<file path="config.mk">
export PLATFORM = asap7
export DESIGN_NAME = vram_frame_writer
export DESIGN_NICKNAME = d
export VERILOG_FILES = /design/src/rtl/vga_pkg.sv /design/src/rtl/pix_addr_counter.sv /design/src/rtl/vram_frame_writer.sv
export SDC_FILE = /design/constraint.sdc
export NUM_CORES = 1
export LEC_CHECK = 0
export ABC_CLOCK_PERIOD_IN_PS = 300
export BUFFER_PORTS_ARGS = -buffer_cell BUFx3_ASAP7_75t_R
export CAP_MARGIN = 0
export CORE_MARGIN = 1
export CORE_UTILIZATION = 52
export CORNER = TC
export CTS_BUF_LIST = BUFx4_ASAP7_75t_R BUFx8_ASAP7_75t_R
export CTS_CLUSTER_SIZE = 16
export DETAILED_ROUTE_END_ITERATION = 10
export GPL_TIMING_DRIVEN = 0
export PLACE_DENSITY_LB_ADDON = 0.12
export SLEW_MARGIN = 15
export SYNTH_ARGS = -nofsm -noshare
export SYNTH_HDL_FRONTEND = slang
export SYNTH_SLANG_ARGS = --single-unit
</file>
<file path="constraint.sdc">
# times in ps, capacitances in fF
create_clock -name clk -period 300 [get_ports clk]
set_input_delay 60 -clock clk [delete_from_list [all_inputs] [get_ports clk]]
set_output_delay 60 -clock clk [all_outputs]
set_load 10 [all_outputs]
</file>
<file path="src/rtl/vga_pkg.sv">
// Shared constants and types for the VGA frame path: frame geometry, VRAM
// widths, the frame-writer state encoding and the write-port payload.
package vga_pkg;

    localparam int unsigned H_LEN     = 200;
    localparam int unsigned V_LEN     = 150;
    localparam int unsigned FRAME_PIX = H_LEN * V_LEN;
    localparam int unsigned NFRAMES   = 10;
    localparam int unsigned AW        = 15;
    localparam int unsigned DW        = 12;
    localparam int unsigned FIW       = 4;

    typedef enum logic [1:0] {
        ST_IDLE   = 2'd0,
        ST_STREAM = 2'd1,
        ST_FILL   = 2'd2,
        ST_FLUSH  = 2'd3
    } wr_state_e;

    typedef struct packed {
        logic [AW-1:0] addr;
        logic [DW-1:0] data;
    } wr_beat_t;

    // One-hot VRAM select; indices beyond the bank decode to all-zero.
    function automatic logic [NFRAMES-1:0] frame_onehot(input logic [FIW-1:0] idx);
        logic [NFRAMES-1:0] oh;
        oh = '0;
        for (int unsigned i = 0; i < NFRAMES; i++) begin
            oh[i] = (32'(idx) == i);
        end
        return oh;
    endfunction

endpackage

</file>
<file path="src/rtl/pix_addr_counter.sv">
// Linear raster pixel counter with a registered terminal-count flag at the
// last pixel of a frame; wraps to zero after the terminal count.
module pix_addr_counter
    import vga_pkg::*;
(
    input  logic          clk,
    input  logic          rst,
    input  logic          clr_i,
    input  logic          en_i,
    output logic [AW-1:0] cnt_o,
    output logic          tc_o
);

    localparam logic [AW-1:0] LAST_PIX = AW'(FRAME_PIX - 1);

    logic [AW-1:0] cnt_q, cnt_d;
    logic          tc_q;

    always_comb begin
        cnt_d = cnt_q;
        if (clr_i) begin
            cnt_d = '0;
        end else if (en_i) begin
            cnt_d = tc_q ? '0 : cnt_q + AW'(1);
        end
    end

    // Flag is precomputed from the next count so it is a clean register output.
    always_ff @(posedge clk or posedge rst) begin
        if (rst) begin
            cnt_q <= '0;
            tc_q  <= 1'b0;
        end else begin
            cnt_q <= cnt_d;
            tc_q  <= (cnt_d == LAST_PIX);
        end
    end

    assign cnt_o = cnt_q;
    assign tc_o  = tc_q;

endmodule

</file>
<file path="src/rtl/vram_frame_writer.sv">
// Write-side engine for the multi-frame VRAM bank: writes one full frame in
// raster order from a pixel stream or a constant fill colour via port A.
module vram_frame_writer
    import vga_pkg::*;
(
    input  logic               clk,
    input  logic               rst,
    input  logic               start,
    input  logic               fill,
    input  logic [FIW-1:0]     frame_idx,
    input  logic [DW-1:0]      fill_color,
    input  logic               abort,
    input  logic               s_valid,
    input  logic [DW-1:0]      s_data,
    output logic               s_ready,
    output logic [NFRAMES-1:0] wea,
    output logic [AW-1:0]      addra,
    output logic [DW-1:0]      dina,
    output logic               busy,
    output logic               done,
    output logic               err
);

    wr_state_e          state_q, state_d;
    logic [FIW-1:0]     frame_q, frame_d;
    logic [DW-1:0]      color_q, color_d;
    logic [NFRAMES-1:0] wea_q, wea_d;
    wr_beat_t           beat_q, beat_d;
    logic               done_q, done_d;
    logic               err_q, err_d;

    logic               wr_en;
    logic               pix_clr;
    logic [DW-1:0]      wr_data;
    logic [AW-1:0]      pix;
    logic               pix_last;

    pix_addr_counter u_pix_cnt (
        .clk   (clk),
        .rst   (rst),
        .clr_i (pix_clr),
        .en_i  (wr_en),
        .cnt_o (pix),
        .tc_o  (pix_last)
    );

    // Next-state, job latching and write-stage staging.
    always_comb begin
        state_d = state_q;
        frame_d = frame_q;
        color_d = color_q;
        wea_d   = '0;
        beat_d  = beat_q;
        done_d  = 1'b0;
        err_d   = 1'b0;
        wr_en   = 1'b0;
        pix_clr = 1'b0;
        wr_data = s_data;

        case (state_q)
            ST_IDLE: begin
                if (start) begin
                    if (32'(frame_idx) < NFRAMES) begin
                        frame_d = frame_idx;
                        color_d = fill_color;
                        pix_clr = 1'b1;
                        state_d = fill ? ST_FILL : ST_STREAM;
                    end else begin
                        err_d = 1'b1;
                    end
                end
            end
            ST_STREAM: begin
                wr_en   = s_valid;
                wr_data = s_data;
                if (abort) begin
                    state_d = ST_IDLE;
                end else if (s_valid && pix_last) begin
                    state_d = ST_FLUSH;
                end
            end
            ST_FILL: begin
                wr_en   = 1'b1;
                wr_data = color_q;
                if (abort) begin
                    state_d = ST_IDLE;
                end else if (pix_last) begin
                    state_d = ST_FLUSH;
                end
            end
            ST_FLUSH: begin
                done_d  = 1'b1;
                state_d = ST_IDLE;
            end
            default: state_d = ST_IDLE;
        endcase

        // A beat accepted alongside abort still lands; abort only stops later ones.
        if (wr_en) begin
            wea_d  = frame_onehot(frame_q);
            beat_d = '{addr: pix, data: wr_data};
        end
    end

    always_ff @(posedge clk or posedge rst) begin
        if (rst) begin
            state_q <= ST_IDLE;
            frame_q <= '0;
            color_q <= '0;
            wea_q   <= '0;
            beat_q  <= '0;
            done_q  <= 1'b0;
            err_q   <= 1'b0;
        end else begin
            state_q <= state_d;
            frame_q <= frame_d;
            color_q <= color_d;
            wea_q   <= wea_d;
            beat_q  <= beat_d;
            done_q  <= done_d;
            err_q   <= err_d;
        end
    end

    // Handshake and busy decode from the state register only.
    assign s_ready = (state_q == ST_STREAM);
    assign busy    = (state_q != ST_IDLE);
    assign wea     = wea_q;
    assign addra   = beat_q.addr;
    assign dina    = beat_q.data;
    assign done    = done_q;
    assign err     = err_q;

endmodule

</file>
==> results of run 1 <==
where the power goes:
| part | switching (W) | internal [W] | leakage, nW |
|---|---|---|---|
| logic | 0.000363 | 0.000196 | 34.6 |
| registers | 0.0000462 | 0.000351 | 12.2 |
| clock network | 0.0000947 | 0.0000799 | 1.76 |
| total | 0.000504 | 0.000627 | 48.6 |
synth_stat cells (2+ instances only):
| cell | number | share of area, % |
|---|---|---|
| AND5x1 | 4 | 0.92 |
| OAI21x1 | 10 | 2.3 |
| OA211x2 | 13 | 3.0 |
| AOI21x1 | 12 | 2.8 |
| NAND2x1 | 45 | 7.7 |
| OA21x2 | 31 | 6.2 |
| AND4x1 | 5 | 1.0 |
| XNOR2x2 | 4 | 1.3 |
| BUFx2 | 15 | 2.1 |
| BUFx6f | 3 | 0.86 |
| INVx1 | 52 | 4.5 |
| OR4x1 | 4 | 0.80 |
| AO21x1 | 8 | 1.4 |
| BUFx3 | 2 | 0.34 |
| NOR2x1 | 4 | 0.69 |
| XOR2x2 | 3 | 0.95 |
| DFFASRHQNx1 | 73 | 54 |
| OR3x1 | 5 | 0.86 |
| OR5x1 | 5 | 1.1 |
| AND2x2 | 9 | 1.5 |
| AND3x1 | 12 | 2.1 |
path summary, 6_finish.rpt:
kind,start,to,cells after the start,slack (ps)
worst max register to register,state_q[1]$_DFFE_PP0P_,u_pix_cnt.tc_o$_DFF_PP0_,7,-6
worst min-delay path,rst,wea[3]$_DFF_PP0_,2,7
min in group clk,frame_idx[3],frame_q[3]$_DFFE_PP0P_,3,17
max in group asynchronous,rst,addra[5]$_DFFE_PP0P_,3,225
worst min register to register,dina[3]$_DFFE_PP0P_,dina[3]$_DFFE_PP0P_,1,57
worst max-delay path,state_q[1]$_DFFE_PP0P_,u_pix_cnt.tc_o$_DFF_PP0_,7,-6
metal layers:
layer / part of all wire, % / GRT usage, % / routed length, um / vias up
M1: - / - / - / 1358
M2: 34 / 18.3 / 325 / 1951
M3: 51 / 18.2 / 485 / 195
M4: 10 / 2.14 / 97 / 54
M5: 5.0 / 3.23 / 48 / 0
M6: 0 / 0 / 0 / 0
M7: 0 / 0 / 0 / -
cell families (layout without fill, tap and decap cells):
kind of cell	after synthesis	count (layout)	share of synthesized area, %
AO/OA/AOI/OAI	78	78	16.6
XOR/XNOR	7	7	2.21
buffers and inverters	75	179	8.42
flip-flops	73	73	54.4
other	1	73	0.0860
AND/OR/NAND/NOR	98	98	18.3
repair_timing:
action                     4_1_cts  5_1_grt
setup buffers                   11        2
setup endpoints to repair       36        5
cloned                           1        0
gates resized for setup          0        2
pin swaps                        2        2
worst max-delay path, cell delays in order (launching register included):
cell	delay (ps)
DFFASRHQNx1	72
INVx4	12
OR3x2	44
AO21x2	36
BUFx6f	23
OAI21x1	15
AND5x1	42
AND5x2	41
stage by stage:
step,area (um^2),std cells,hold slack [ps],setup TNS (ps)
floorplan,54.0,404,56.0,-54.0
global placement,62.6,550,57.8,-925
detailed placement,63.2,552,58.3,-310
CTS,65.8,579,6.33,-6.47
global route,65.8,580,5.95,-16.4
finish,65.8,580,6.74,-6.41
final cells by class:
type	count	area, um^2	area share, %
plain buffers	21	1.78	2.70
clock buffers	12	1.30	1.97
clock inverters	3	0.204	0.310
inverters	53	2.39	3.63
multi-input cells	183	18.9	28.7
flip-flops and latches	73	27.7	42.0
well taps	72	2.10	3.19
tie cells	73	3.19	4.85
repair buffers	90	8.27	12.6
registers in the layout, summed over array words and instances, names as in the netlist:
signal	count
addra	15
color_q	12
dina	12
done	1
err	1
frame_q	4
state_q	2
u_pix_cnt.cnt_o	15
u_pix_cnt.tc_o	1
wea	10
==> impl_metrics.csv, run 1 <==
group,metric,value,unit
final_layout,drive_gt1_share,38.6,%
synthesis,syn-instance-count,332,
cts,clk_latency,62,ps
run,maxCapViolCount,0,
final_layout,final_common_cell,"BUFx3",
floorplanning,ios,75,
cts,cts-buffers-inserted,9,
sta,worst_clock_skew,4.66,ps
sta,slew_headroom,78.1,%
routing,drt_pre_antenna_iters,4,
cts,cts_htree_levels,3,
routing,drt_iter0_drc,87,
final_layout,fillers,520,
synthesis,ys.flop_type,"DFFASRHQNx1",
cts,clkSlewWorstSetupHoldPaths,22,ps
synthesis,synth-seq-area-share,54.4,%
floorplanning,die_x,11.9,um
critical_path,worstSetupPathType,"flip-flop to flip-flop",
sta,timing.fmax,3.27,GHz
floorplanning,fp-row-count,36,
global_route,grt_max_degree,33,
floorplanning,start_util,53.3,%
synthesis,postSynthAreaPerCell,0.153,um^2
floorplanning,core-area,95.5,um^2
routing,wl_per_cell,1.65,um
synthesis,ys_async_sr_fraction,100,%
pwr,power_density,17200,nW/um^2
global_route,gr-total-overflow,0,
cts,tritoncts,"done",
sta,fin_crit_sh,102,%
synthesis,ys_ff_latch,73,
critical_path,cp-end-kind,"flip-flop",
placed_design,port_buffers,74,
cts,holdBufCountCts,0,
final_layout,area_growth,29.3,%
synthesis,ys_types,34,
cts,clockBufferDepth,2,
routing,drt_wl_total,956,um
final_layout,fin_util,68.9,%
synthesis,synth.cell_area,50.9,um^2
cts,cts.sinks,73,
critical_path,cp.arrival,349,ps
synthesis,yosysWarningCount,1,
sta,rsz0062_at_grt,"yes",
sta,finalHoldViolations,0,
sta,worst_slack,-5.61,ps
floorplanning,dieArea,141,um^2
final_layout,num_antenna_cells,0,
routing,viasPerCell,6.13,
placed_design,routabilityCongestion,0.534,
floorplanning,die_y,11.9,um
critical_path,crit_required,343,ps
routing,drtAntennaViolNets,0,
global_route,grt_pass1_vias,3427,
routing,vias,3558,
sta,maxSlewViolCount,0,
placed_design,dp_hpwl,704,um
sta,period_minus_slack,306,ps
sta,worst_pin_slew,70.2,ps
final_layout,fin_nets,538,
critical_path,crit_fanout,5,
global_route,grt_pass1_wl,1540,um
routing,drc,0,
global_route,groute.usage.overall,8.54,%
pwr,power,0.00113,W
run_status,violations,"setup timing",
pwr,ir_drop,5.90,mV
sta,setup_viol,2,
run_status,status,"complete, but fails checks",
cts,cts-root-buf,"BUFx4",
pwr,leakagePower,48.6,nW
final_layout,layout_common_cells,"BUFx3, DFFASRHQNx1, TIEHIx1, INVx1, NAND2x1",
placed_design,pre_cts_ws,-35.1,ps
critical_path,start_kind,"flip-flop",
min_path,hp-class,"input port to asynchronous set/reset pin",
Note: power is estimated with default switching activity, not from simulation.
==> inputs of run 2 (changes only) <==
Settings changed: ABC_CLOCK_PERIOD_IN_PS 300 to 280, REMOVE_ABC_BUFFERS from default to 1.
Clock period 300 ps to 280 ps, I/O delays scaled along.
==> run 2 against run 1 <==
Compared with the run above:
- the run still ends with setup timing unresolved
- clock skew increased by 0.38 ps
- sequential share of layout area is 1.1 points lower
- wire length is 5.5% higher
- total power rose by 10%
- via count rose by 3.7%
- utilization is 1.8 points higher
- flip-flop and latch count did not move
- die area did not move
- clock power rose by 9%
- register-to-register slack got worse by 17 ps
- critical endpoint is now u_pix_cnt.cnt_o[13]$_DFF_PP0_
==> impl_metrics.csv, run 2 (synthesis results as in run 1) <==
group,metric,value,unit
pwr,p_sw_share,44.6,%
placed_design,dp_hpwl,646,um
sta,rsz0062_at_grt,"yes",
global_route,grt_max_degree,39,
final_layout,final_common_cell,"BUFx3",
floorplanning,fp-row-count,36,
pwr,seq_power_share,34.7,%
sta,fin_crit_sh,108,%
global_route,grt_pass1_wl,1590,um
routing,wl_per_cell,1.72,um
pwr,power_frac_clock,15.3,%
run,maxCapViolCount,0,
final_layout,multi_input_area,19.6,um^2
cts,clockBufferDepth,2,
cts,cts.sinks,73,
sta,worst_clock_skew,5.04,ps
pwr,p_int,0.000689,W
placed_design,port_buffers,74,
critical_path,timing.rr.start,"state_q[0]$_DFFE_PP0P_",
run_status,violations,"setup timing",
critical_path,cp.arrival,348,ps
cts,cts-buffers-inserted,9,
sta,period_minus_slack,302,ps
critical_path,crit_fanout,6,
pwr,ir_drop,6.36,mV
sta,timing.fmax,3.31,GHz
sta,slew_headroom,61.3,%
floorplanning,core-area,95.5,um^2
pwr,power_density,18400,nW/um^2
routing,drt_wl_total,1010,um
global_route,grt_pass1_vias,3423,
sta,worst_slack,-22.1,ps
routing,viasPerCell,6.30,
critical_path,crit_start,"state_q[0]$_DFFE_PP0P_",
routing,drtAntennaViolNets,0,
routing,dr_wl_m3,511,um
routing,m2Wirelength,322,um
floorplanning,die_y,11.9,um
final_layout,regArea,27.7,um^2
critical_path,slowest_delay,80,ps
routing,drc,0,
critical_path,cp-end-kind,"flip-flop",
sta,setup_viol,10,
final_layout,drive_gt1_share,40.5,%
run_status,status,"complete, but fails checks",
cts,clkSlewWorstSetupHoldPaths,23,ps
critical_path,cp_num_buf_inv,1,
pwr,leakagePower,52.5,nW
pwr,combinationalPowerShare,50.0,%
placed_design,routabilityCongestion,0.515,
critical_path,critical-path-top-delay-family,"simple AND/OR/NAND/NOR gates",
critical_path,worstSetupPathType,"flip-flop to flip-flop",
final_layout,num_antenna_cells,0,
critical_path,path_cells,"OR3x2 -> AO21x2 -> BUFx3 -> OR5x1 -> NAND2x1 -> AND3x1",
final_layout,layout_common_cells,"BUFx3, DFFASRHQNx1, TIEHIx1, INVx1, NAND2x1",
cts,cts_htree_levels,3,
critical_path,slowest_stage,"DFFASRHQNx1",
cts,tritoncts,"done",
routing,drt_pre_antenna_iters,3,
critical_path,start_kind,"flip-flop",
routing,vias,3691,
final_layout,fin_nets,543,
cts,clk_latency,63,ps
pwr,p_sw,0.000555,W
routing,drt_iter0_drc,62,
routing,dr_wl_m4,114,um
placed_design,pre_cts_ws,-168,ps
min_path,hp-class,"input port to asynchronous set/reset pin",
critical_path,crit_required,325,ps
floorplanning,die_x,11.9,um
final_layout,area_growth,32.7,%
floorplanning,dieArea,141,um^2
floorplanning,ios,75,
sta,finalHoldViolations,0,
sta,maxSlewViolCount,0,
sta,worst_pin_slew,124,ps
cts,cts-root-buf,"BUFx4",
sta,worst_hold_slack,9.34,ps
global_route,groute.usage.overall,8.87,%
global_route,gr-total-overflow,0,
final_layout,fillers,521,
floorplanning,start_util,53.3,%
-- run 2: changes by cell type in the layout (fill, tap and decap cells not counted), moves of 2 or more --
cell     delta
BUFx4f      +2
BUFx3      +11
AO21x2      +2
AND2x2      -2
BUFx4       -2
NAND2x2     +5
BUFx2      -16
INVx2       +2
NAND2x1     -4
BUFx6f      +8
-- run 2: layout make-up --
| type | instances | share of cell area [%] |
|---|---|---|
| sequential | 73 | 41.0 |
| tap | 72 | 3.11 |
| multi-input combinational | 185 | 29.0 |
| timing repair buffer | 114 | 16.3 |
| clock buffer | 11 | 1.77 |
| tie | 73 | 4.73 |
| clock inverter | 5 | 0.540 |
| inverter | 53 | 3.56 |
-- run 2: path summary, 6_finish.rpt --
path | slack (ps) | cells past startpoint | to
setup / recovery | -22 | 6 | u_pix_cnt.cnt_o[13]$_DFF_PP0_
hold / removal | 9 | 2 | done$_DFF_PP0_
setup reg to reg | -22 | 6 | u_pix_cnt.cnt_o[13]$_DFF_PP0_
hold reg to reg | 56 | 1 | dina[4]$_DFFE_PP0P_
max in group asynchronous | 190 | 3 | wea[1]$_DFF_PP0_
min in group clk | 10 | 2 | color_q[5]$_DFFE_PP0P_
-- run 2: metal layers --
| layer | global-route usage [%] | share of wire [%] |
|---|---|---|
| M2 | 18.8 | 32 |
| M3 | 18.4 | 51 |
| M4 | 2.54 | 11 |
| M5 | 3.89 | 5.9 |
| M6 | 0 | 0 |
| M7 | 0 | 0 |
-- run 2: repair_timing --
| item | CTS | global route |
|---|---|---|
| cloned | 2 | 0 |
| gates resized for setup | 16 | 8 |
| hold endpoints to repair | 0 | 0 |
| endpoints found under the setup margin | 70 | 20 |
| setup buffers | 26 | 8 |
| pin swaps | 14 | 8 |
| hold buffers | 0 | 0 |
-- run 2: power by group through the flow --
| stage | clock network (W) | registers (W) | logic, W |
|---|---|---|---|
| CTS | 0.000193 | 0.000433 | 0.000607 |
| floorplan | 0 | 0.000438 | 0.000438 |
| detailed placement | 0 | 0.000446 | 0.000573 |
| global placement | 0 | 0.000445 | 0.000565 |
| finish | 0.000191 | 0.000431 | 0.000622 |
| global route | 0.000203 | 0.000437 | 0.000642 |
-- run 2: metrics by stage --
| stage | setup TNS (ps) | total power (W) | std cells | util [%] | cell area [um^2] |
|---|---|---|---|---|---|
| after floorplan | -8401 | 0.000876 | 382 | - | 52.1 |
| after global placement | -14672 | 0.00101 | 528 | 63.5 | 60.7 |
| after detailed placement | -3531 | 0.00102 | 534 | 64.7 | 61.8 |
| after CTS | -88.2 | 0.00123 | 578 | 69.5 | 66.4 |
| after global routing | -176 | 0.00128 | 586 | 70.7 | 67.5 |
| final | -121 | 0.00124 | 586 | 70.7 | 67.5 |
==> inputs of run 3 (changes only) <==
Settings changed: GPL_TIMING_DRIVEN 0 to default.
==> run 3 against run 2 <==
Compared with the run above:
- the flow still finishes with violations (setup timing)
- via count is 1.1% lower
- cell count is 0.51% higher
- sequential share of layout area is 0.32 points higher
- final area is 0.78% lower
- setup slack better by 17 ps
==> impl_metrics.csv, run 3 (synthesis results as in run 1) <==
group,metric,value,unit
final_layout,final_common_cell,"BUFx3",
routing,drtAntennaViolNets,0,
sta,finalHoldViolations,0,
critical_path,cp_num_buf_inv,2,
routing,wl_per_cell,1.64,um
pwr,p_int,0.000680,W
final_layout,fillers,515,
sta,maxSlewViolCount,0,
final_layout,area_growth,31.6,%
routing,viasPerCell,6.20,
critical_path,timing.rr.start,"state_q[1]$_DFFE_PP0P_",
critical_path,crit_required,324,ps
critical_path,slowest_delay,72,ps
pwr,power_density,18300,nW/um^2
sta,worst_slack,-4.97,ps
global_route,grt_pass1_vias,3502,
floorplanning,die_x,11.9,um
critical_path,start_kind,"flip-flop",
global_route,grt_pass1_wl,1580,um
run_status,violations,"setup timing",
global_route,grt_max_degree,53,
pwr,power_frac_clock,15.9,%
critical_path,critical-path-top-delay-family,"simple AND/OR/NAND/NOR gates",
routing,drt_iter0_drc,99,
global_route,groute.usage.overall,8.75,%
pwr,leakagePower,51.7,nW
cts,clockBufferDepth,2,
routing,drc,0,
floorplanning,dieArea,141,um^2
critical_path,crit_start,"state_q[1]$_DFFE_PP0P_",
sta,slew_headroom,68.4,%
cts,cts-root-buf,"BUFx4",
pwr,seq_power_share,35.0,%
placed_design,dp_hpwl,699,um
floorplanning,fp-row-count,36,
sta,setup_viol,4,
sta,rsz0062_at_grt,"yes",
routing,drt_pre_antenna_iters,3,
floorplanning,ios,75,
final_layout,finalInstanceArea,67.0,um^2
cts,clk_latency,63,ps
placed_design,port_buffers,74,
floorplanning,die_y,11.9,um
sta,fin_crit_sh,102,%
floorplanning,start_util,53.3,%
cts,cts_htree_levels,3,
final_layout,fin_nets,546,
floorplanning,core-area,95.5,um^2
critical_path,path_cells,"INVx4 -> OR3x1 -> BUFx3 -> NAND2x2 -> XNOR2x2 -> AND5x1 -> AND5x2",
pwr,p_sw,0.000547,W
placed_design,place_area,63.9,um^2
routing,drt_wl_total,968,um
critical_path,slowest_stage,"DFFASRHQNx1",
pwr,combinationalPowerShare,49.1,%
sta,timing.fmax,3.51,GHz
final_layout,num_antenna_cells,0,
pwr,ir_drop,6.35,mV
sta,worst_hold_slack,10.0,ps
global_route,gr-total-overflow,0,
critical_path,cp-end-kind,"flip-flop",
final_layout,layout_common_cells,"BUFx3, DFFASRHQNx1, TIEHIx1, INVx1, NAND2x1",
cts,cts.sinks,73,
run,maxCapViolCount,0,
cts,clkSlewWorstSetupHoldPaths,23,ps
placed_design,pre_cts_ws,-12.3,ps
final_layout,drive_gt1_share,39.8,%
pwr,p_sw_share,44.6,%
cts,tritoncts,"done",
run_status,status,"complete, but fails checks",
cts,cts-buffers-inserted,9,
sta,worst_clock_skew,4.43,ps
sta,period_minus_slack,285,ps
sta,worst_pin_slew,101,ps
critical_path,crit_fanout,4,
routing,vias,3650,
min_path,hp-class,"input port to asynchronous set/reset pin",
critical_path,worstSetupPathType,"flip-flop to flip-flop",
critical_path,cp.arrival,329,ps
placed_design,routabilityCongestion,0.545,
[run 3: changes by cell type in the layout (fill, tap and decap cells not counted), sizes merged]
cell	previous run	this run
BUF	125	129
NAND2	46	45
[run 3: repair_timing]
| item | CTS | global route |
|---|---|---|
| hold buffers | 0 | 0 |
| setup buffers | 6 | 4 |
| endpoints found under the setup margin | 17 | 20 |
| cloned | 1 | 0 |
| pin swaps | 9 | 5 |
| resized for setup | 7 | 8 |
[run 3: final cells by class]
type	count	area [um^2]	share of cell area, %
sequential	73	27.7	41.3
clock inverter	5	0.350	0.522
clock buffer	11	1.27	1.89
tap	72	2.10	3.13
timing repair buffer	118	10.8	16.2
multi-input combinational	184	19.2	28.6
inverter	53	2.39	3.57
tie	73	3.19	4.77
[run 3: through the flow]
step | total power (W) | util [%] | setup TNS [ps] | cells
floorplan | 0.000876 | - | -8401 | 382
global placement | 0.00103 | 66.9 | -112 | 562
detailed placement | 0.00103 | 66.9 | -152 | 562
CTS | 0.00123 | 69.5 | -10.5 | 585
global route | 0.00126 | 70.1 | -83.4 | 589
finish | 0.00123 | 70.1 | -11.7 | 589
[run 3: layer usage]
metal	GRT usage, %	wire, um	vias to the layer above
M2	18.2	315	2006
M3	18.9	504	213
M5	2.94	49	0
M1	-	-	1377
M7	0	0	-
M6	0	0	0
M4	2.72	98	54
[run 3: worst register-to-register path, stage delays in order (launching register included)]
cell and delay (ps):
DFFASRHQNx1 72, INVx4 12, OR3x1 35, BUFx3 28, NAND2x2 15, XNOR2x2 25
AND5x1 38, AND5x2 41
[run 3: power by group through the flow]
stage | clock network (W) | logic, W | registers (W)
floorplan | 0 | 0.000438 | 0.000438
global placement | 0 | 0.000590 | 0.000437
detailed placement | 0 | 0.000593 | 0.000438
CTS | 0.000197 | 0.000601 | 0.000430
global route | 0.000206 | 0.000623 | 0.000434
finish | 0.000195 | 0.000603 | 0.000429
[run 3: final timing paths]
path	endpoint	slack (ps)	cells past startpoint
worst min register to register	dina[4]$_DFFE_PP0P_	57	1
worst max register to register	u_pix_cnt.tc_o$_DFF_PP0_	-5	7
min in group clk	frame_q[3]$_DFFE_PP0P_	11	3
max in group asynchronous	dina[2]$_DFFE_PP0P_	179	3
worst min-delay path	u_pix_cnt.cnt_o[10]$_DFF_PP0_	10	2
worst max-delay path	u_pix_cnt.tc_o$_DFF_PP0_	-5	7
